The PDK used here is IHP SG13G2 with a modified .lib file: the timing, capacitance and power values were changed, while the .lef, .gds and wire RC files are unchanged. All results below are for the modified .lib, and differ from what the original PDK gives.

**config.mk**
```make
export PLATFORM = ihp-sg13g2
export DESIGN_NAME = controller_sequencer
export DESIGN_NICKNAME = d
export VERILOG_FILES = /design/src/rtl/sap_pkg.sv /design/src/rtl/ring_counter_6.sv /design/src/rtl/controller_sequencer.sv
export SDC_FILE = /design/constraint.sdc
export NUM_CORES = 1
export LEC_CHECK = 0
export ABC_AREA = 0
export BUFFER_PORTS_ARGS = -buffer_cell sg13g2_buf_2
export CAP_MARGIN = 30
export CORE_MARGIN = 18
export CORE_UTILIZATION = 46
export DETAILED_ROUTE_END_ITERATION = 16
export LIB_FILES = /design/modified/sg13g2_stdcell_typ_1p20V_25C.lib
export PLACE_DENSITY = 0.74
export SYNTH_ARGS = -nofsm -noshare
export SYNTH_HDL_FRONTEND = slang
export SYNTH_SLANG_ARGS = --single-unit
export TNS_END_PERCENT = 20
```
**constraint.sdc**
```tcl
create_clock -name clk -period 1 [get_ports clk]
set_input_delay 0.1 -clock clk [delete_from_list [all_inputs] [get_ports clk]]
set_output_delay 0.1 -clock clk [all_outputs]
set_load 0.1 [all_outputs]
```
**src/rtl/sap_pkg.sv**
```systemverilog
// Shared SAP-1 controller definitions: opcodes, one-hot T-states and the
// control-word layout used by the sequencer and the top-level wiring.
package sap_pkg;

    localparam logic [3:0] OP_LDA = 4'b0000;
    localparam logic [3:0] OP_ADD = 4'b0001;
    localparam logic [3:0] OP_SUB = 4'b0010;
    localparam logic [3:0] OP_OUT = 4'b1110;
    localparam logic [3:0] OP_HLT = 4'b1111;

    typedef enum logic [5:0] {
        T1 = 6'b000001,
        T2 = 6'b000010,
        T3 = 6'b000100,
        T4 = 6'b001000,
        T5 = 6'b010000,
        T6 = 6'b100000
    } t_state_e;

    localparam int CW_W = 12;

    localparam int CW_PC_INC       = 11;
    localparam int CW_PC_O_EN      = 10;
    localparam int CW_LOW_MAR_I_EN = 9;
    localparam int CW_LOW_RAM_O_EN = 8;
    localparam int CW_LOW_IR_I_EN  = 7;
    localparam int CW_LOW_IR_O_EN  = 6;
    localparam int CW_LOW_ACC_I_EN = 5;
    localparam int CW_ACC_O_EN     = 4;
    localparam int CW_ALU_SUB      = 3;
    localparam int CW_ALU_O_EN     = 2;
    localparam int CW_LOW_B_I_EN   = 1;
    localparam int CW_LOW_OUT_I_EN = 0;

    // All active-low strobes high, all active-high enables low.
    localparam logic [CW_W-1:0] CW_NOP = 12'b0011_1110_0011;

endpackage

```
**src/rtl/ring_counter_6.sv**
```systemverilog
// Six-state one-hot ring (T1..T6) advancing on the falling edge of clk.
// Async reset parks it in T6 so the first edge after reset enters T1.
module ring_counter_6
    import sap_pkg::*;
(
    input  logic       clk,
    input  logic       rst,
    input  logic       hold,
    output logic [5:0] state,
    output logic [5:0] next_state
);

    t_state_e cur;
    t_state_e nxt;

    always_ff @(negedge clk or posedge rst) begin
        if (rst) begin
            cur <= T6;
        end else begin
            cur <= nxt;
        end
    end

    always_comb begin
        nxt = cur;
        if (!hold) begin
            case (cur)
                T1:      nxt = T2;
                T2:      nxt = T3;
                T3:      nxt = T4;
                T4:      nxt = T5;
                T5:      nxt = T6;
                T6:      nxt = T1;
                default: nxt = T1;  // recover from a corrupted ring
            endcase
        end
    end

    assign state      = cur;
    assign next_state = nxt;

endmodule

```
**src/rtl/controller_sequencer.sv**
```systemverilog
// SAP-1 controller-sequencer: turns the T-state ring and the IR opcode into
// a registered bus control word, updated on the falling edge of clk.
module controller_sequencer
    import sap_pkg::*;
#(
    parameter int OPCODE_W = 4
)
(
    input  logic                clk,
    input  logic                async_reset,
    input  logic [OPCODE_W-1:0] opcode,
    output logic                pc_inc,
    output logic                pc_o_en,
    output logic                low_mar_i_en,
    output logic                low_ram_o_en,
    output logic                low_ir_i_en,
    output logic                low_ir_o_en,
    output logic                low_acc_i_en,
    output logic                acc_o_en,
    output logic                alu_sub,
    output logic                alu_o_en,
    output logic                low_b_i_en,
    output logic                low_out_i_en,
    output logic                halt,
    output logic [5:0]          t_state
);

    logic [5:0]          next_state;
    logic [OPCODE_W-1:0] op_q;
    logic [CW_W-1:0]     cw_q;
    logic [CW_W-1:0]     cw_d;
    logic                halt_d;

    ring_counter_6 u_ring (
        .clk        (clk),
        .rst        (async_reset),
        .hold       (halt),
        .state      (t_state),
        .next_state (next_state)
    );

    always_ff @(negedge clk or posedge async_reset) begin
        if (async_reset) begin
            cw_q <= CW_NOP;
            halt <= 1'b0;
            op_q <= '0;
        end else begin
            cw_q <= cw_d;
            halt <= halt_d;
            // T5/T6 decode from this copy, so opcode may move after T4.
            if (!halt && next_state == T4) begin
                op_q <= opcode;
            end
        end
    end

    always_comb begin
        cw_d   = CW_NOP;
        halt_d = halt;
        if (!halt) begin
            case (next_state)
                T1: begin
                    cw_d[CW_PC_O_EN]      = 1'b1;
                    cw_d[CW_LOW_MAR_I_EN] = 1'b0;
                end
                T2: cw_d[CW_PC_INC] = 1'b1;
                T3: begin
                    cw_d[CW_LOW_RAM_O_EN] = 1'b0;
                    cw_d[CW_LOW_IR_I_EN]  = 1'b0;
                end
                T4: begin
                    case (opcode)
                        OP_LDA, OP_ADD, OP_SUB: begin
                            cw_d[CW_LOW_IR_O_EN]  = 1'b0;
                            cw_d[CW_LOW_MAR_I_EN] = 1'b0;
                        end
                        OP_OUT: begin
                            cw_d[CW_ACC_O_EN]     = 1'b1;
                            cw_d[CW_LOW_OUT_I_EN] = 1'b0;
                        end
                        OP_HLT:  halt_d = 1'b1;
                        default: ;
                    endcase
                end
                T5: begin
                    case (op_q)
                        OP_LDA: begin
                            cw_d[CW_LOW_RAM_O_EN] = 1'b0;
                            cw_d[CW_LOW_ACC_I_EN] = 1'b0;
                        end
                        OP_ADD, OP_SUB: begin
                            cw_d[CW_LOW_RAM_O_EN] = 1'b0;
                            cw_d[CW_LOW_B_I_EN]   = 1'b0;
                            cw_d[CW_ALU_SUB]      = (op_q == OP_SUB);
                        end
                        default: ;
                    endcase
                end
                T6: begin
                    if (op_q == OP_ADD || op_q == OP_SUB) begin
                        cw_d[CW_ALU_O_EN]     = 1'b1;
                        cw_d[CW_LOW_ACC_I_EN] = 1'b0;
                        cw_d[CW_ALU_SUB]      = (op_q == OP_SUB);
                    end
                end
                default: ;
            endcase
        end
    end

    assign pc_inc       = cw_q[CW_PC_INC];
    assign pc_o_en      = cw_q[CW_PC_O_EN];
    assign low_mar_i_en = cw_q[CW_LOW_MAR_I_EN];
    assign low_ram_o_en = cw_q[CW_LOW_RAM_O_EN];
    assign low_ir_i_en  = cw_q[CW_LOW_IR_I_EN];
    assign low_ir_o_en  = cw_q[CW_LOW_IR_O_EN];
    assign low_acc_i_en = cw_q[CW_LOW_ACC_I_EN];
    assign acc_o_en     = cw_q[CW_ACC_O_EN];
    assign alu_sub      = cw_q[CW_ALU_SUB];
    assign alu_o_en     = cw_q[CW_ALU_O_EN];
    assign low_b_i_en   = cw_q[CW_LOW_B_I_EN];
    assign low_out_i_en = cw_q[CW_LOW_OUT_I_EN];

endmodule
```
**ihp-sg13g2_excerpts/config.mk**
```make
# Some lines of ihp-sg13g2/config.mk
# The design's config.mk overrides what is set with ?=.
export DONT_USE_CELLS += \
sg13g2_lgcp_1 \
sg13g2_sighold \
sg13g2_slgcp_1 \
sg13g2_dfrbp_2
export IO_PLACER_V ?= Metal2
export IO_PLACER_H ?= Metal3
export MIN_ROUTING_LAYER    ?= Metal2
export MAX_ROUTING_LAYER    ?= Metal5
```
**ihp-sg13g2_excerpts/tech.lef**
```lef
# Some lines of ihp-sg13g2/lef/sg13g2_tech.lef
LAYER Metal2
  TYPE ROUTING ;
  DIRECTION VERTICAL ;
  PITCH 0.48 ;
  WIDTH 0.20 ;
END Metal2
LAYER Metal3
  TYPE ROUTING ;
  DIRECTION HORIZONTAL ;
  PITCH 0.42 ;
  WIDTH 0.20 ;
END Metal3
LAYER Metal4
  TYPE ROUTING ;
  DIRECTION VERTICAL ;
  PITCH 0.48 ;
  WIDTH 0.20 ;
END Metal4
LAYER Metal5
  TYPE ROUTING ;
  DIRECTION HORIZONTAL ;
  PITCH 0.42 ;
  WIDTH 0.20 ;
END Metal5
# Some lines of ihp-sg13g2/lef/sg13g2_stdcell.lef
SITE CoreSite
  CLASS CORE ;
  SIZE 0.48 BY 3.78 ;
END CoreSite
```
**ihp-sg13g2_excerpts/setRC.tcl**
```tcl
# Some lines of ihp-sg13g2/setRC.tcl
# kohm/um and pF/um, for estimates until the routed wires are extracted.
set_layer_rc -layer Metal2 -resistance 2.53519E-03 -capacitance 1.69121E-04
set_layer_rc -layer Metal3 -resistance 1.54329E-03 -capacitance 1.82832E-04
set_layer_rc -layer Metal4 -resistance 6.31424E-04 -capacitance 1.66454E-04
set_layer_rc -layer Metal5 -resistance 6.84051E-04 -capacitance 8.57431E-05
set_wire_rc -signal -resistance 2.07259E-03 -capacitance 1.73072E-04
set_wire_rc -clock -resistance 2.48603E-03 -capacitance 1.44812E-04
```
**ihp-sg13g2_excerpts/modified/cells.lib**
```liberty
/* modified .lib (not the original values) */
/* Excerpt of the modified library that the flow read. Cells: for some kinds of gate, the type with
   the most instances after synthesis (run 1). The tables are samples, cut to their first index
   points. Other cells, attributes and tables are omitted. */
/* /design/modified/sg13g2_stdcell_typ_1p20V_25C.lib (modified) */
library (sg13g2_stdcell_typ_1p20V_25C) {
  delay_model : table_lookup;
  capacitive_load_unit (1,pf);
  leakage_power_unit : "1pW";
  time_unit : "1ns";
  voltage_unit : "1V";
  nom_voltage : 1.2;
  power_lut_template (POWER_7x7ds1) {
    variable_1 : input_transition_time;
    variable_2 : total_output_net_capacitance;
  }
  lu_table_template (TIMING_DELAY_7x7ds1) {
    variable_1 : input_net_transition;
    variable_2 : total_output_net_capacitance;
  }
  power_lut_template (passive_POWER_7x1ds1) {
    variable_1 : input_transition_time;
  }
  cell (sg13g2_a21o_1) {
    area : 12.7008;
    cell_leakage_power : 112.39;
    pin (X) {
      direction : "output";
      function : "((A1*A2)+B1)";
      timing () {
        related_pin : "A1";
        timing_sense : positive_unate;
        timing_type : combinational;
        cell_rise (TIMING_DELAY_7x7ds1) {
          index_1 ("0.0186, 0.0966");
          index_2 ("0.001, 0.0234, 0.039");
          values ( \
            "0.0839994, 0.157518, 0.203292", \
            "0.121309, 0.194957, 0.240709" \
          );
        }
      }
    }
    pin (A1) {
      direction : "input";
      capacitance : 0.00252735;
      rise_capacitance : 0.00252028;
      fall_capacitance : 0.00253443;
    }
    pin (A2) {
      direction : "input";
      capacitance : 0.00261083;
      rise_capacitance : 0.00265179;
      fall_capacitance : 0.00256985;
    }
    pin (B1) {
      direction : "input";
      capacitance : 0.00244742;
      rise_capacitance : 0.00250724;
      fall_capacitance : 0.0023876;
    }
  }
  cell (sg13g2_buf_4) {
    area : 14.5152;
    cell_leakage_power : 188.918;
    pin (X) {
      direction : "output";
      function : "A";
      timing () {
        related_pin : "A";
        timing_sense : positive_unate;
        timing_type : combinational;
        cell_rise (TIMING_DELAY_7x7ds1) {
          index_1 ("0.0186, 0.0966");
          index_2 ("0.001, 0.0936");
          values ( \
            "0.0545643, 0.112783", \
            "0.0866727, 0.145803" \
          );
        }
      }
    }
    pin (A) {
      direction : "input";
      capacitance : 0.00399832;
      rise_capacitance : 0.00416794;
      fall_capacitance : 0.00382872;
    }
  }
  cell (sg13g2_dfrbpq_1) {
    area : 48.9888;
    cell_leakage_power : 301.204;
    pin (Q) {
      direction : "output";
      function : "IQ";
      timing () {
        related_pin : "CLK";
        timing_sense : non_unate;
        timing_type : rising_edge;
        cell_rise (TIMING_DELAY_7x7ds1) {
          index_1 ("0.0186, 0.0966");
          index_2 ("0.001, 0.0234, 0.039");
          values ( \
            "0.17038, 0.241496, 0.28871", \
            "0.211332, 0.283075, 0.330416" \
          );
        }
      }
    }
    pin (CLK) {
      direction : "input";
      capacitance : 0.00229883;
      rise_capacitance : 0.00246456;
      fall_capacitance : 0.00210549;
      internal_power () {
        rise_power (passive_POWER_7x1ds1) {
          index_1 ("0.0186, 0.0966");
          values ( \
            "0.0192214, 0.0185493" \
          );
        }
      }
    }
    pin (D) {
      direction : "input";
      capacitance : 0.00117828;
      rise_capacitance : 0.00116991;
      fall_capacitance : 0.00118667;
    }
    pin (RESET_B) {
      direction : "input";
      capacitance : 0.00422193;
      rise_capacitance : 0.00423017;
      fall_capacitance : 0.00421506;
    }
    ff (IQ,IQN) {
      clear : "RESET_B'";
      clocked_on : "CLK";
      next_state : "D";
    }
  }
  cell (sg13g2_inv_1) {
    area : 5.4432;
    cell_leakage_power : 43.4722;
    pin (Y) {
      direction : "output";
      function : "!(A)";
      timing () {
        related_pin : "A";
        timing_sense : negative_unate;
        timing_type : combinational;
        cell_rise (TIMING_DELAY_7x7ds1) {
          index_1 ("0.0186, 0.0966");
          index_2 ("0.001, 0.0234, 0.039");
          values ( \
            "0.0197421, 0.081501, 0.123012", \
            "0.0382401, 0.122284, 0.165448" \
          );
        }
      }
    }
    pin (A) {
      direction : "input";
      capacitance : 0.0029248;
      rise_capacitance : 0.00297758;
      fall_capacitance : 0.00287202;
    }
  }
  cell (sg13g2_mux2_1) {
    area : 18.144;
    cell_leakage_power : 192.144;
    pin (X) {
      direction : "output";
      function : "(!S*A0)+(S*A1)";
      timing () {
        related_pin : "A0";
        timing_sense : positive_unate;
        timing_type : combinational;
        cell_rise (TIMING_DELAY_7x7ds1) {
          index_1 ("0.0186, 0.0966, 0.174");
          index_2 ("0.001, 0.0234");
          values ( \
            "0.104202, 0.197346", \
            "0.151042, 0.244625", \
            "0.182917, 0.277677" \
          );
        }
      }
      internal_power () {
        related_pin : "S";
        rise_power (POWER_7x7ds1) {
          index_1 ("0.0186, 0.0966, 0.174");
          index_2 ("0.001, 0.0234");
          values ( \
            "0.0104383, 0.010876", \
            "0.0103332, 0.0107487", \
            "0.0102974, 0.0106314" \
          );
        }
      }
    }
    pin (A0) {
      direction : "input";
      capacitance : 0.00264152;
      rise_capacitance : 0.00268186;
      fall_capacitance : 0.00260118;
    }
    pin (A1) {
      direction : "input";
      capacitance : 0.00274038;
      rise_capacitance : 0.00278056;
      fall_capacitance : 0.0027002;
    }
    pin (S) {
      direction : "input";
      capacitance : 0.00479779;
      rise_capacitance : 0.00484176;
      fall_capacitance : 0.00475383;
    }
  }
  cell (sg13g2_nand2b_1) {
    area : 9.072;
    cell_leakage_power : 101.608;
    pin (Y) {
      direction : "output";
      function : "!(!A_N*B)";
      timing () {
        related_pin : "A_N";
        timing_sense : positive_unate;
        timing_type : combinational;
        cell_rise (TIMING_DELAY_7x7ds1) {
          index_1 ("0.0186, 0.0966");
          index_2 ("0.001, 0.0234");
          values ( \
            "0.0526108, 0.118739", \
            "0.0862955, 0.153" \
          );
        }
      }
    }
    pin (A_N) {
      direction : "input";
      capacitance : 0.00172648;
      rise_capacitance : 0.00174952;
      fall_capacitance : 0.00170344;
    }
    pin (B) {
      direction : "input";
      capacitance : 0.00232953;
      rise_capacitance : 0.00242066;
      fall_capacitance : 0.00223842;
    }
  }
  cell (sg13g2_nor3_1) {
    area : 9.072;
    cell_leakage_power : 58.0013;
    pin (Y) {
      direction : "output";
      function : "!(A+B+C)";
      timing () {
        related_pin : "A";
        timing_sense : negative_unate;
        timing_type : combinational;
        cell_rise (TIMING_DELAY_7x7ds1) {
          index_1 ("0.0186, 0.0966");
          index_2 ("0.001, 0.0234");
          values ( \
            "0.111312, 0.399623", \
            "0.148393, 0.439327" \
          );
        }
      }
      internal_power () {
        related_pin : "C";
        rise_power (POWER_7x7ds1) {
          index_1 ("0.0186, 0.0966, 0.174");
          index_2 ("0.001, 0.0234");
          values ( \
            "0.00520786, 0.00578072", \
            "0.00497119, 0.0054046", \
            "0.00517766, 0.00530684" \
          );
        }
      }
    }
    pin (A) {
      direction : "input";
      capacitance : 0.00270988;
      rise_capacitance : 0.00267312;
      fall_capacitance : 0.00274664;
    }
    pin (B) {
      direction : "input";
      capacitance : 0.00272003;
      rise_capacitance : 0.00271139;
      fall_capacitance : 0.00272869;
    }
    pin (C) {
      direction : "input";
      capacitance : 0.00260888;
      rise_capacitance : 0.00267856;
      fall_capacitance : 0.00253921;
    }
  }
  cell (sg13g2_o21ai_1) {
    area : 9.072;
    cell_leakage_power : 62.0536;
    pin (Y) {
      direction : "output";
      function : "!((A1+A2)*B1)";
      timing () {
        related_pin : "A1";
        timing_sense : negative_unate;
        timing_type : combinational;
        cell_rise (TIMING_DELAY_7x7ds1) {
          index_1 ("0.0186, 0.0966, 0.174");
          index_2 ("0.001, 0.0234");
          values ( \
            "0.0848887, 0.284006", \
            "0.121092, 0.325161", \
            "0.144633, 0.360382" \
          );
        }
      }
    }
    pin (A1) {
      direction : "input";
      capacitance : 0.00279839;
      rise_capacitance : 0.00287527;
      fall_capacitance : 0.0027215;
    }
    pin (A2) {
      direction : "input";
      capacitance : 0.0027727;
      rise_capacitance : 0.00292786;
      fall_capacitance : 0.00261754;
    }
    pin (B1) {
      direction : "input";
      capacitance : 0.00266399;
      rise_capacitance : 0.00273868;
      fall_capacitance : 0.0025893;
    }
  }
  cell (sg13g2_or2_1) {
    area : 9.072;
    cell_leakage_power : 114.895;
    pin (X) {
      direction : "output";
      function : "(A+B)";
      timing () {
        related_pin : "A";
        timing_sense : positive_unate;
        timing_type : combinational;
        cell_rise (TIMING_DELAY_7x7ds1) {
          index_1 ("0.0186, 0.0966");
          index_2 ("0.001, 0.0234");
          values ( \
            "0.0445297, 0.0966494", \
            "0.073889, 0.126422" \
          );
        }
      }
    }
    pin (A) {
      direction : "input";
      capacitance : 0.00175281;
      rise_capacitance : 0.0017461;
      fall_capacitance : 0.00175951;
    }
    pin (B) {
      direction : "input";
      capacitance : 0.00163096;
      rise_capacitance : 0.00166776;
      fall_capacitance : 0.00159414;
    }
  }
  cell (sg13g2_xnor2_1) {
    area : 14.5152;
    cell_leakage_power : 169.447;
    pin (Y) {
      direction : "output";
      function : "!(A^B)";
      timing () {
        related_pin : "A";
        timing_sense : non_unate;
        timing_type : combinational;
        cell_rise (TIMING_DELAY_7x7ds1) {
          index_1 ("0.0186, 0.0966, 0.174");
          index_2 ("0.001, 0.0234");
          values ( \
            "0.0750666, 0.257253", \
            "0.113074, 0.301645", \
            "0.136685, 0.339986" \
          );
        }
      }
    }
    pin (A) {
      direction : "input";
      capacitance : 0.00607153;
      rise_capacitance : 0.00610738;
      fall_capacitance : 0.00603569;
    }
    pin (B) {
      direction : "input";
      capacitance : 0.00549537;
      rise_capacitance : 0.00551838;
      fall_capacitance : 0.00547237;
    }
  }
}
```
Results with the modified .lib:
-- After elaboration in Yosys (flattened, before gate mapping)
Cells that the tools add are included.
- register bits: 23
- bits in latches: 0
- RAM bits: 0
- ROM bits: 0
- output and inout port bits: 19
- word-level logic and storage cells: 56
- memories: 0
- $add $sub $neg: 0
- multiply operators: 0
- div/mod/pow operators: 0
- $lt $le $gt $ge: 0
- equal/unequal tests: 17
- shift-type cells: 0
- multiplexer cells: 27
- bitwise operators: 0
- reduce and logical (&&, ||, !) cells: 8
- operators with widths (cell ; count):
    one-hot mux 6 bit (5 select lines) ; 1
    2-to-1 mux 1 bit ; 19
    == test 6 x 1 -> 1 bit (second input constant) ; 2
    == test 6 x 2 -> 1 bit (second input constant) ; 2
    == test 6 x 3 -> 1 bit (second input constant) ; 2
    == test 6 x 4 -> 1 bit (second input constant) ; 2
    == test 6 x 5 -> 1 bit (second input constant) ; 2
    2-to-1 mux 12 bit ; 1
    == test 4 x 1 -> 1 bit (second input constant) ; 2
    == test 4 x 2 -> 1 bit (second input constant) ; 2
    == test 4 bit (second input constant) ; 2
    logical NOT 4 bit ; 2
    one-hot mux 1 bit (2 select lines) ; 4
    == test 6 bit (second input constant) ; 1
    2-to-1 mux 6 bit ; 1
    OR reduction 3 bit ; 2
    2-to-1 mux 2 bit ; 1
    OR reduction 2 bit ; 1
    logical AND 1 bit ; 1
    logical NOT 1 bit ; 1
    logical OR 1 bit ; 1

-- Logic depth before layout (Yosys ltp)
Gate-level depths: netlist (run 1).
- depth after elaboration: 6
- depth in mapped cells: 6
- mapped depth without buffers: 4

-- By module
A second synthesis (run 1) with hierarchy kept.
- cell total of the unflattened synthesis: 113
- area total of the unflattened synthesis: 1979.4 µm²
- modules (own cells, without submodules) (module ; instances ; cells each ; area each (µm²) ; sequential area each (µm²)):
    controller_sequencer ; 1 ; 73 ; 1373.4 ; 832.8
    ring_counter_6 ; 1 ; 40 ; 606.0 ; 293.9

-- The excerpt's cells in the synthesized netlist (run 1)
- instances and area (cell type ; count ; total area (µm²)):
    dfrbpq_1 ; 23 ; 1126.7
    inv_1 ; 12 ; 65.3
    nor3_1 ; 8 ; 72.6
    mux2_1 ; 5 ; 90.7
    a21o_1 ; 5 ; 63.5
    nand2b_1 ; 5 ; 45.4
    o21ai_1 ; 4 ; 36.3
    or2_1 ; 4 ; 36.3
    buf_4 ; 2 ; 29.0
    xnor2_1 ; 1 ; 14.5
    other types (13) ; 26 ; 264.9
    total ; 95 ; 1845.2

Results with the modified .lib:
==> summary.md, run 1 <==
| Metric | Value |
|---|---|
| # H-tree levels | `2` |
| DRC Markers | `0` |
| Clk_skew | `0.0207 ns` |
| Grt ovf | `0` |
| Chip Width | `99.3 um` |
| Drt first pass iters | `4` |
| Hold_buf cts | `0` |
| Top cells by area, synth | `dfrbpq_1, mux2_1, nor3_1` |
| Initial antenna violation count | `0` |
| Syn avg cell area | `19.4 um2` |
| Leakage power | `60.8 nW` |
| Mapped Cells | `95` |
| Synth area leader | `dfrbpq_1` |
| Number of synthesized register bits | `23` |
| Die Area | `9870 um2` |
| Core area | `3800 um2` |
| Critical Path Source Type | `flip-flop` |
| Final setup margin | `-0.113 ns` |
| Syn_nets | `101` |
| GRT Total Usage | `0.0599` |
| Clock buffer depth | `2` |
| # rows | `16` |
| Hold Vio Cnt, Final | `0` |
| Mapped cell area | `between 1500 and 2000 um2` |
| Fraction of layout instances using a drive strength above 1 | `0.435` |
| Outcome | `finished, violations left` |
| Top-area cell type share of the netlist area | `0.611` |
| Max-slew violations | `0` |
| Starting Density | `0.485` |
| Register area share after synthesis | `0.611` |
| Slew @ Worst Pin | `0.236 ns` |
| Vias in the first global route | `952` |
| Crit-path cells | `buf_8 > buf_16` |
| HP Class | `reg2reg` |
| Min Tclk post-route | `1.11 ns` |
| Largest net degree at the start of global routing | `9` |
| Placer Congestion | `0.451` |
| Worst skew pair latency | `0.19 ns` |
| Critical Path Slowest Stage Cell | `dfrbpq_2` |
| Max IR drop VDD | `6180 uV` |
| Worst-path clk slew | `0.03 ns` |
| Antenna Cells | `0` |
| Global-route wire length before repair | `6250 um` |
| Port buffer count | `24` |
| Power density over the cells | `956 nW/um2` |
| Number of max-cap violations | `0` |
| Data arrival time of the worst path | `1.01 ns` |
| Warnings, synthesis | `1` |
| CTS tree | `built` |
| Max-fanout violation count | `0` |
| Metal3 wire length | `1400 um` |
| Layout overhead on the synthesized area | `58.1%` |
| Crit share post-route | `1.11` |
| Critical path peak fanout | `2` |
| Via density | `5.65` |
| FMAX | `902 MHz` |
| Required @ worst endpoint | `0.90 ns` |
| Boundary Pins | `25` |
| Setup CP Type | `reg2out` |
| Tapcell Cnt | `0` |
| Metal2 Wirelength | `2520 um` |
| Worst setup EP type | `output port` |
| Violated checks | `negative setup slack` |
| Setup Viol. Count Final | `32` |
| CP peak stage delay | `0.20 ns` |
| Worst hold margin | `around 0.38 ns` |
| Yosys cell types | `23` |
| Reg2Reg Setup Slack | `-0.11 ns` |
| Nets | `approximately 180` |
| Avg WL per Cell | `24.1 um` |
| DRT antenna net count | `0` |
| WL Metal4 | `177 um` |
| TritonCTS Buffers | `5` |
| Post-Route WL | `4090 um` |
| RSZ-0062 raised after global routing | `yes` |
| CTS Root Cell | `buf_2` |
| 1st-iter DRT viols | `35` |
| Routed via count | `between 900 and 1000` |
| Clk sinks | `23` |
| Hpwl dp | `2740 um` |
| Chip height | `approximately 99 um` |
| Slew HR | `0.906` |
| Post-Route Utilization | `0.767` |
| Fillcell total | `between 100 and 150` |
-- cells in the mapped netlist --
library cell   n
or3_2          1
nor3_1         8
a21o_1         5
or2_2          1
or4_1          2
nand2_1        2
o21ai_1        4
nand3_1        1
buf_1          2
nand2b_1       5
buf_4          2
nor4_1         3
xnor2_1        1
nor2b_1        3
or3_1          1
mux2_1         5
inv_1         12
or2_1          4
dfrbpq_1      23
nor2_1         3
nand4_1        1
a21oi_1        5
nor4_2         1
-- state kept, by name (all words and copies together) (netlist names) --
signal,count
cw_q,12
halt,1
op_q,4
u_ring.state,6
-- power by group --
group	internal (mW)	switching, mW	total [mW]
Clock	0.258	0.332	0.590
Sequential	2.16	0	2.16
Combinational	0.0181	0.0184	0.0365
Total	2.44	0.351	2.79
-- cells in the final DEF, fill, tap and decap left out, types with 2 or more instances in the layout --
cell type and n:
a21o_1 5, a21oi_1 5, buf_1 16, buf_16 5
buf_2 19, buf_8 16, dfrbpq_1 9, dfrbpq_2 14
inv_1 26, inv_2 8, mux2_1 4, nand2b_1 5
nor2_1 3, nor2b_1 2, nor3_1 5, nor3_2 3
nor4_2 3, o21ai_1 4, or2_1 4, or4_1 2
-- cell families after synthesis --
family                    after synthesis  synth area share
and+or+nand+nor                        36             0.195
muxes                                   5            0.0492
buffers and inverters                  16            0.0590
AOI/OAI and AO/OA                      14            0.0787
xor gates and xnor gates                1           0.00787
DFF                                    23             0.611
-- worst max-delay path: cells and delay by family (launching register included) --
kind                   cells  cell delay [ns]
DFF                        1             0.20
buffers and inverters      2             0.12
-- layer usage --
metal	up-vias	share of wire	track usage
Metal5	-	0	0
Metal4	0	0.043	0
Metal3	28	0.34	0.0733
Metal2	444	0.62	0.181
Metal1	489	-	-
-- path summary, 6_finish.rpt --
kind,from,end,cells past startpoint
hold / removal,op_q[2],op_q[2],1
hold reg to reg,op_q[2],op_q[2],1
max in group asynchronous,async_reset,cw_q[7],3
setup reg to reg,u_ring.state[4],op_q[0],5
setup / recovery,u_ring.state[1],t_state[1],2
min in group asynchronous,async_reset,u_ring.state[4],3
-- metrics by stage --
step | setup TNS (ns) | worst slack (ns) | power (mW) | instances | area (um2)
after floorplan | -5.39 | -0.307 | 2.27 | 95 | 1880
after global placement | -0.427 | -0.102 | 2.30 | 135 | 2580
after detailed placement | -0.646 | -0.155 | 2.30 | 135 | 2580
after CTS | -2.09 | -0.113 | 2.78 | 168 | 2850
after global routing | -3.98 | -0.166 | 2.88 | 170 | 2920
final | -2.29 | -0.113 | 2.79 | 170 | 2920
-- what timing repair did --
action / in CTS / in global routing
pin swaps: 1 / 3
gates resized for setup: 16 / 14
setup endpoints to repair: 24 / 40
setup buffers: 5 / 2
-- final cells by class --
type | instances | area, um2 | area share
sequential | 23 | 1150 | 0.395
multi-input combinational | 56 | 662 | 0.227
clock inverter | 24 | 131 | 0.0448
timing repair buffer | 51 | 847 | 0.290
clock buffer | 5 | 45.4 | 0.0155
inverter | 11 | 79.8 | 0.0274
(Power assumes the default switching activity.)
==> run 2: changes to the inputs <==
--- a/config.mk
+++ b/config.mk
@@ -12,7 +12,7 @@
 export CORE_UTILIZATION = 46
 export DETAILED_ROUTE_END_ITERATION = 16
 export LIB_FILES = /design/modified/sg13g2_stdcell_typ_1p20V_25C.lib
-export PLACE_DENSITY = 0.74
+export PLACE_DENSITY = 0.71
 export SYNTH_ARGS = -nofsm -noshare
 export SYNTH_HDL_FRONTEND = slang
 export SYNTH_SLANG_ARGS = --single-unit
==> constraint.sdc (replaced) <==
create_clock -name clk -period 1.4 [get_ports clk]
set_input_delay 0.14 -clock clk [delete_from_list [all_inputs] [get_ports clk]]
set_output_delay 0.14 -clock clk [all_outputs]
set_load 0.1 [all_outputs]
Results with the modified .lib:
==> run 2 against run 1 <==
  * The flow now finishes without violations
  * Global-route usage is 0.99 points lower
  * Power is 30% lower
  * First-iteration DRC count is 130% higher
  * Sequential share of layout area is 7.9 points higher
  * Highest routed layer unchanged
  * Setup slack better by 0.15 ns
  * Sequential cell count stayed put
  * Critical path depth is 1 lower
  * Count of clock-buffer cells in the layout stayed put
==> summary.md, run 2 (synthesized netlist as in run 1, its figures left out) <==
| Metric | Value |
|---|---|
| RR Startpoint | `halt` |
| Outcome | `complete, no violations` |
| Register with the most flip-flops | `cw_q` |
| Max-slew violations | `0 (unchanged)` |
| Drt first pass iters | `4 (unchanged)` |
| Initial antenna violation count | `0 (unchanged)` |
| 1st-iter DRT viols | `82 (+130%)` |
| Vias in the first global route | `830 (-13%)` |
| CTS tree | `built` |
| Core area | `3800 um2 (unchanged)` |
| Grt ovf | `0 (unchanged)` |
| DRC Markers | `0 (unchanged)` |
| WHS Endpoint | `u_ring.state[5]` |
| Hold wc startpoint | `u_ring.state[5]` |
| WHS Path Cells | `2 (+1)` |
| Antenna Cells | `0 (unchanged)` |
| Number of max-cap violations | `0 (unchanged)` |
| DRT antenna net count | `0 (unchanged)` |
| Worst hold margin | `0.349 ns (-0.0317 ns)` |
| Top Family by Delay on Critical Path | `flip-flops` |
| Largest net degree at the start of global routing | `9 (unchanged)` |
| Critical Path Source Type | `flip-flop` |
| Max reg flops | `12 (unchanged)` |
| Max IR drop VDD | `4620 uV (-25%)` |
| Nets | `157 (-11%)` |
| Port buffer count | `24 (unchanged)` |
| CP peak stage delay | `0.21 ns (about the same)` |
| Post-Route WL | `3300 um (-19%)` |
| Clock buffer depth | `2 (unchanged)` |
| Power density over the cells | `816 nW/um2 (-15%)` |
| Most common cell after layout, fill and taps aside | `inv_1` |
| Data arrival time of the worst path | `1.22 ns (+0.21 ns)` |
| Fillcell total | `196 (+44%)` |
| Worst setup EP type | `output port` |
| Required @ worst endpoint | `1.26 ns (+0.36 ns)` |
| Setup Viol. Count Final | `0 (-100%)` |
| Boundary Pins | `25 (unchanged)` |
| Final Power | `1.96 mW (-30%)` |
| Final instance area | `2400 um2 (-18%)` |
| GRT Total Usage | `0.0500 (-0.00987)` |
| Clk sinks | `23 (unchanged)` |
| Worst r2r dst | `op_q[2]` |
| # rows | `16 (unchanged)` |
| Worst-path clk slew | `0.03 ns (about the same)` |
| Slew @ Worst Pin | `0.359 ns (+0.123 ns)` |
| Finished Layout Cells | `150 (-12%)` |
| Hold Vio Cnt, Final | `0 (unchanged)` |
| Critical path peak fanout | `5 (+3)` |
| Worst skew pair latency | `0.18 ns (about the same)` |
| Placer Congestion | `0.451 (about the same)` |
| TritonCTS Buffers | `5 (unchanged)` |
| Reg2Reg Setup Slack | `0.27 ns (+0.38 ns)` |
| Chip Width | `99.3 um (unchanged)` |
| Most frequent cells in the layout | `inv_1, dfrbpq_1, buf_2` |
| Critical Path Slowest Stage Cell | `dfrbpq_2` |
| Die Area | `9870 um2 (unchanged)` |
| Clk_skew | `0.0183 ns (-0.00236 ns)` |
| HP Class | `reg2reg` |
| RSZ-0062 raised after global routing | `no` |
| Tapcell Cnt | `0 (unchanged)` |
| Via density | `5.64 (-0.23%)` |
| Starting Density | `0.485 (unchanged)` |
| Routed via count | `846 (-12%)` |
| CTS Root Cell | `buf_2` |
| Worst Reg-to-Reg Cells | `5 (unchanged)` |
| Chip height | `99.3 um (unchanged)` |
| Number of instances in the placed design | `122 (-9.6%)` |
| # H-tree levels | `2 (unchanged)` |
| Crit-path cells | `buf_4` |
| Leakage power | `76.1 nW (+25%)` |
| Postcts setup bufs | `0 (-5)` |
| Placed cell area | `2080 um2 (-19%)` |
| Fraction of layout instances using a drive strength above 1 | `0.273 (-0.162)` |
| Final setup TNS | `0 ns (+2.29 ns)` |
| Hpwl dp | `2440 um (-11%)` |
| Setup CP Type | `reg2out` |
| Global-route wire length before repair | `5170 um (-17%)` |
| Slew HR | `0.857 (-0.0491)` |
| Critical path buffers and inverters | `1 (-1)` |
| Hold_buf cts | `0 (unchanged)` |
| Layout overhead on the synthesized area | `30.2%` |
| Max-fanout violation count | `0 (unchanged)` |
| Avg WL per Cell | `22.0 um (-8.5%)` |
[run 2: changes by cell type in the layout (fill, tap and decap cells not counted), moves of 8 or more]
| cell | previous run | this run |
|---|---|---|
| dfrbpq_2 | 14 | 6 |
| dfrbpq_1 | 9 | 17 |
| buf_4 | 0 | 8 |
| buf_8 | 16 | 7 |
| inv_1 | 26 | 34 |
| buf_1 | 16 | 5 |
[run 2: what timing repair did]
| action | CTS | global route |
|---|---|---|
| gates resized for setup | 6 | 18 |
| hold endpoints to repair | 0 | 0 |
| setup endpoints to repair | 5 | 15 |
[run 2: metrics by stage]
stage	worst slack, ns	utilization
floorplan	0.0112	-
global placement	0.0401	0.548
detailed placement	0.0425	0.548
CTS	0.00126	0.602
global route	0.00573	0.632
finish	0.0408	0.632
[run 2: layout make-up]
class	instances	area, um2	area share
Clock buffer	5	45.4	0.0189
Clock inverter	24	131	0.0544
Inverter	11	61.7	0.0257
Multi-Input combinational cell	56	610	0.254
Sequential cell	23	1140	0.474
Timing Repair Buffer	31	417	0.174
[run 2: worst max path at each step]
stage / start / to / slack [ns] / cells after the start
2_1_floorplan: halt / op_q[0] / 0.01 / 2
3_3_place_gp: opcode[3] / cw_q[0] / 0.04 / 3
3_5_place_dp: opcode[3] / cw_q[4] / 0.04 / 3
4_1_cts: cw_q[7] / low_ir_i_en / 0.001 / 2
5_1_grt: cw_q[5] / low_acc_i_en / 0.006 / 2
6_report: u_ring.state[1] / t_state[1] / 0.04 / 1
[run 2: where the power goes]
part	switching [mW]	internal, mW	total (mW)
registers	0	1.54	1.54
logic	0.0113	0.00915	0.0205
clock network	0.213	0.183	0.396
[run 2: per-layer routing]
layer	track usage	vias to the layer above	wire length (um)
Metal2	0.146	365	1940
Metal5	0	-	0
Metal1	-	447	-
Metal3	0.0649	34	1200
Metal4	0	0	168
==> run 3: changes to the inputs <==
--- a/config.mk
+++ b/config.mk
@@ -13,6 +13,8 @@
 export DETAILED_ROUTE_END_ITERATION = 16
 export LIB_FILES = /design/modified/sg13g2_stdcell_typ_1p20V_25C.lib
 export PLACE_DENSITY = 0.71
+export REMOVE_ABC_BUFFERS = 1
+export SLEW_MARGIN = 20
 export SYNTH_ARGS = -nofsm -noshare
 export SYNTH_HDL_FRONTEND = slang
 export SYNTH_SLANG_ARGS = --single-unit
Results with the modified .lib:
==> run 3 against run 2 <==
  * Clock skew down 0.0051 ns
  * Combinational power is 27% higher
  * Highest routed layer unchanged
  * Design area is 1.7% higher
==> summary.md, run 3 (synthesized netlist as in run 1, its figures left out) <==
| Metric | Value |
|---|---|
| Outcome | `complete, no violations` |
| Max-fanout violation count | `0 (unchanged)` |
| Internal power | `1.74 mW (+0.31%)` |
| Register share of total power | `0.783 (-0.004)` |
| Via density | `5.38 (-4.7%)` |
| Register with the most flip-flops | `cw_q` |
| Setup Viol. Count Final | `0 (unchanged)` |
| Final setup margin | `0.0423 ns (+0.00152 ns)` |
| Clk sinks | `23 (unchanged)` |
| Hold Vio Cnt, Final | `0 (unchanged)` |
| Starting Density | `0.485 (unchanged)` |
| RR Startpoint | `halt` |
| Hpwl dp | `2280 um (-6.5%)` |
| Critical Path Slowest Stage Cell | `dfrbpq_1` |
| Critical path buffers and inverters | `1 (unchanged)` |
| Logic pwr share | `0.013 (+0.003)` |
| CTS tree | `built` |
| Critical Path Source Type | `flip-flop` |
| DRT antenna net count | `0 (unchanged)` |
| Post-place setup slack | `0.00823 ns (-0.0343 ns)` |
| Worst Reg-to-Reg Cells | `5 (unchanged)` |
| Global-route wire length before repair | `5040 um (-2.5%)` |
| Chip height | `99.3 um (unchanged)` |
| Setup CP Type | `reg2out` |
| Worst r2r dst | `op_q[2]` |
| Max-slew violations | `0 (unchanged)` |
| Required @ worst endpoint | `1.26 ns (about the same)` |
| Post-Route Utilization | `0.642 (+0.0105)` |
| Most frequent cells in the layout | `inv_1, dfrbpq_1, buf_2` |
| Hold_buf cts | `0 (unchanged)` |
| Fraction of layout instances using a drive strength above 1 | `0.265 (-0.00843)` |
| Routed via count | `812 (-4.0%)` |
| WHS Path Cells | `2 (unchanged)` |
| CTS Root Cell | `buf_2` |
| Placed cell area | `2110 um2 (+1.3%)` |
| Top Family by Delay on Critical Path | `flip-flops` |
| Final instance area | `2440 um2 (+1.7%)` |
| Critical path peak fanout | `1 (-4)` |
| Largest net degree at the start of global routing | `9 (unchanged)` |
| # H-tree levels | `2 (unchanged)` |
| Worst-path clk slew | `0.02 ns (about the same)` |
| Power density over the cells | `806 nW/um2 (-1.1%)` |
| Slew HR | `0.841 (-0.0156)` |
| Clk_skew | `0.0132 ns (-0.00514 ns)` |
| Data arrival time of the worst path | `1.22 ns (about the same)` |
| Drt first pass iters | `4 (unchanged)` |
| Layout overhead on the synthesized area | `32.3%` |
| Crit-path cells | `buf_2` |
| Hold wc startpoint | `u_ring.state[5]` |
| Antenna Cells | `0 (unchanged)` |
| GRT Total Usage | `0.0479 (-0.00208)` |
| Placer Congestion | `0.471 (+4.5%)` |
| Worst skew pair latency | `0.18 ns (about the same)` |
| Clock power share | `0.204 (+0.002)` |
| Port buffer count | `24 (unchanged)` |
| Core area | `3800 um2 (unchanged)` |
| Avg WL per Cell | `20.6 um (-6.6%)` |
| Leakage power | `74.1 nW (-2.7%)` |
| Boundary Pins | `25 (unchanged)` |
| HP Class | `reg2reg` |
| Chip Width | `99.3 um (unchanged)` |
| Slew @ Worst Pin | `0.398 ns (+0.0390 ns)` |
| Switch share | `0.116 (+0.00169)` |
| Finished Layout Cells | `151 (+0.67%)` |
| Post-Route WL | `3110 um (-5.9%)` |
| Number of max-cap violations | `0 (unchanged)` |
| Clock buffer depth | `2 (unchanged)` |
| Switching power | `229 uW (+2.0%)` |
| Reg2Reg Setup Slack | `0.27 ns (about the same)` |
| WHS Endpoint | `u_ring.state[5]` |
| TritonCTS Buffers | `5 (unchanged)` |
| Worst setup EP type | `output port` |
| Max IR drop VDD | `3130 uV (-32%)` |
| 1st-iter DRT viols | `34 (-59%)` |
| DRC Markers | `0 (unchanged)` |
| Max reg flops | `12 (unchanged)` |
| Most common cell after layout, fill and taps aside | `inv_1` |
| # rows | `16 (unchanged)` |
| Postcts setup bufs | `0 (unchanged)` |
| Nets | `158 (+0.64%)` |
| CP peak stage delay | `0.18 ns (-0.03 ns)` |
| Grt ovf | `0 (unchanged)` |
| Vias in the first global route | `822 (-0.96%)` |
| Number of instances in the placed design | `123 (+0.82%)` |
| Die Area | `9870 um2 (unchanged)` |
| Tapcell Cnt | `0 (unchanged)` |
| Initial antenna violation count | `0 (unchanged)` |
## run 3: cell count changes in the layout (fill, tap and decap cells not counted), sizes merged
cell,delta
buf,+1
## run 3: power by group through the flow
stage / logic, mW / registers [mW] / clock network [mW]
after floorplan: 0.00699 / 1.55 / 0.0626
after global placement: 0.0256 / 1.55 / 0.0626
after detailed placement: 0.0263 / 1.55 / 0.0626
after CTS: 0.0264 / 1.54 / 0.408
after global routing: 0.0282 / 1.54 / 0.468
final: 0.0260 / 1.54 / 0.401
## run 3: worst max-delay path by stage
| stage | cells past startpoint | end | slack, ns | from |
|---|---|---|---|---|
| global placement | 3 | cw_q[0] | 0.05 | opcode[3] |
| detailed placement | 3 | cw_q[4] | 0.008 | opcode[3] |
| global route | 2 | low_ir_o_en | -0.006 | cw_q[6] |
| floorplan | 2 | op_q[0] | -0.06 | halt |
| CTS | 2 | low_out_i_en | 0.005 | cw_q[0] |
| finish | 1 | pc_inc | 0.04 | cw_q[11] |
## run 3: per-stage QoR
stage / setup TNS [ns] / hold slack [ns] / total power [mW]
final: 0 / 0.346 / 1.97
after global routing: -0.0106 / 0.371 / 2.04
after CTS: 0 / 0.367 / 1.98
after detailed placement: 0 / 0.341 / 1.64
after global placement: 0 / 0.339 / 1.64
after floorplan: -0.285 / 0.348 / 1.62
## run 3: timing repair
| action | 4_1_cts | 5_1_grt |
|---|---|---|
| gates cloned | 0 | 0 |
| endpoints found under the setup margin | 7 | 16 |
| gates resized for setup | 9 | 20 |
## run 3: layout make-up
class	count	area, um2
timing repair buffer	32	459
clock buffer	5	45.4
sequential	23	1140
fill	194	1360
clock inverter	24	131
inverter	11	61.7
multi-input combinational	56	610
## run 3: per-layer routing
metal,up-vias,global-route usage,wire length [um],share of wire
Metal1,449,-,-,-
Metal2,353,0.127,1850,0.60
Metal3,10,0.0717,1200,0.39
Metal4,0,0,52,0.017
Metal5,-,0,0,0
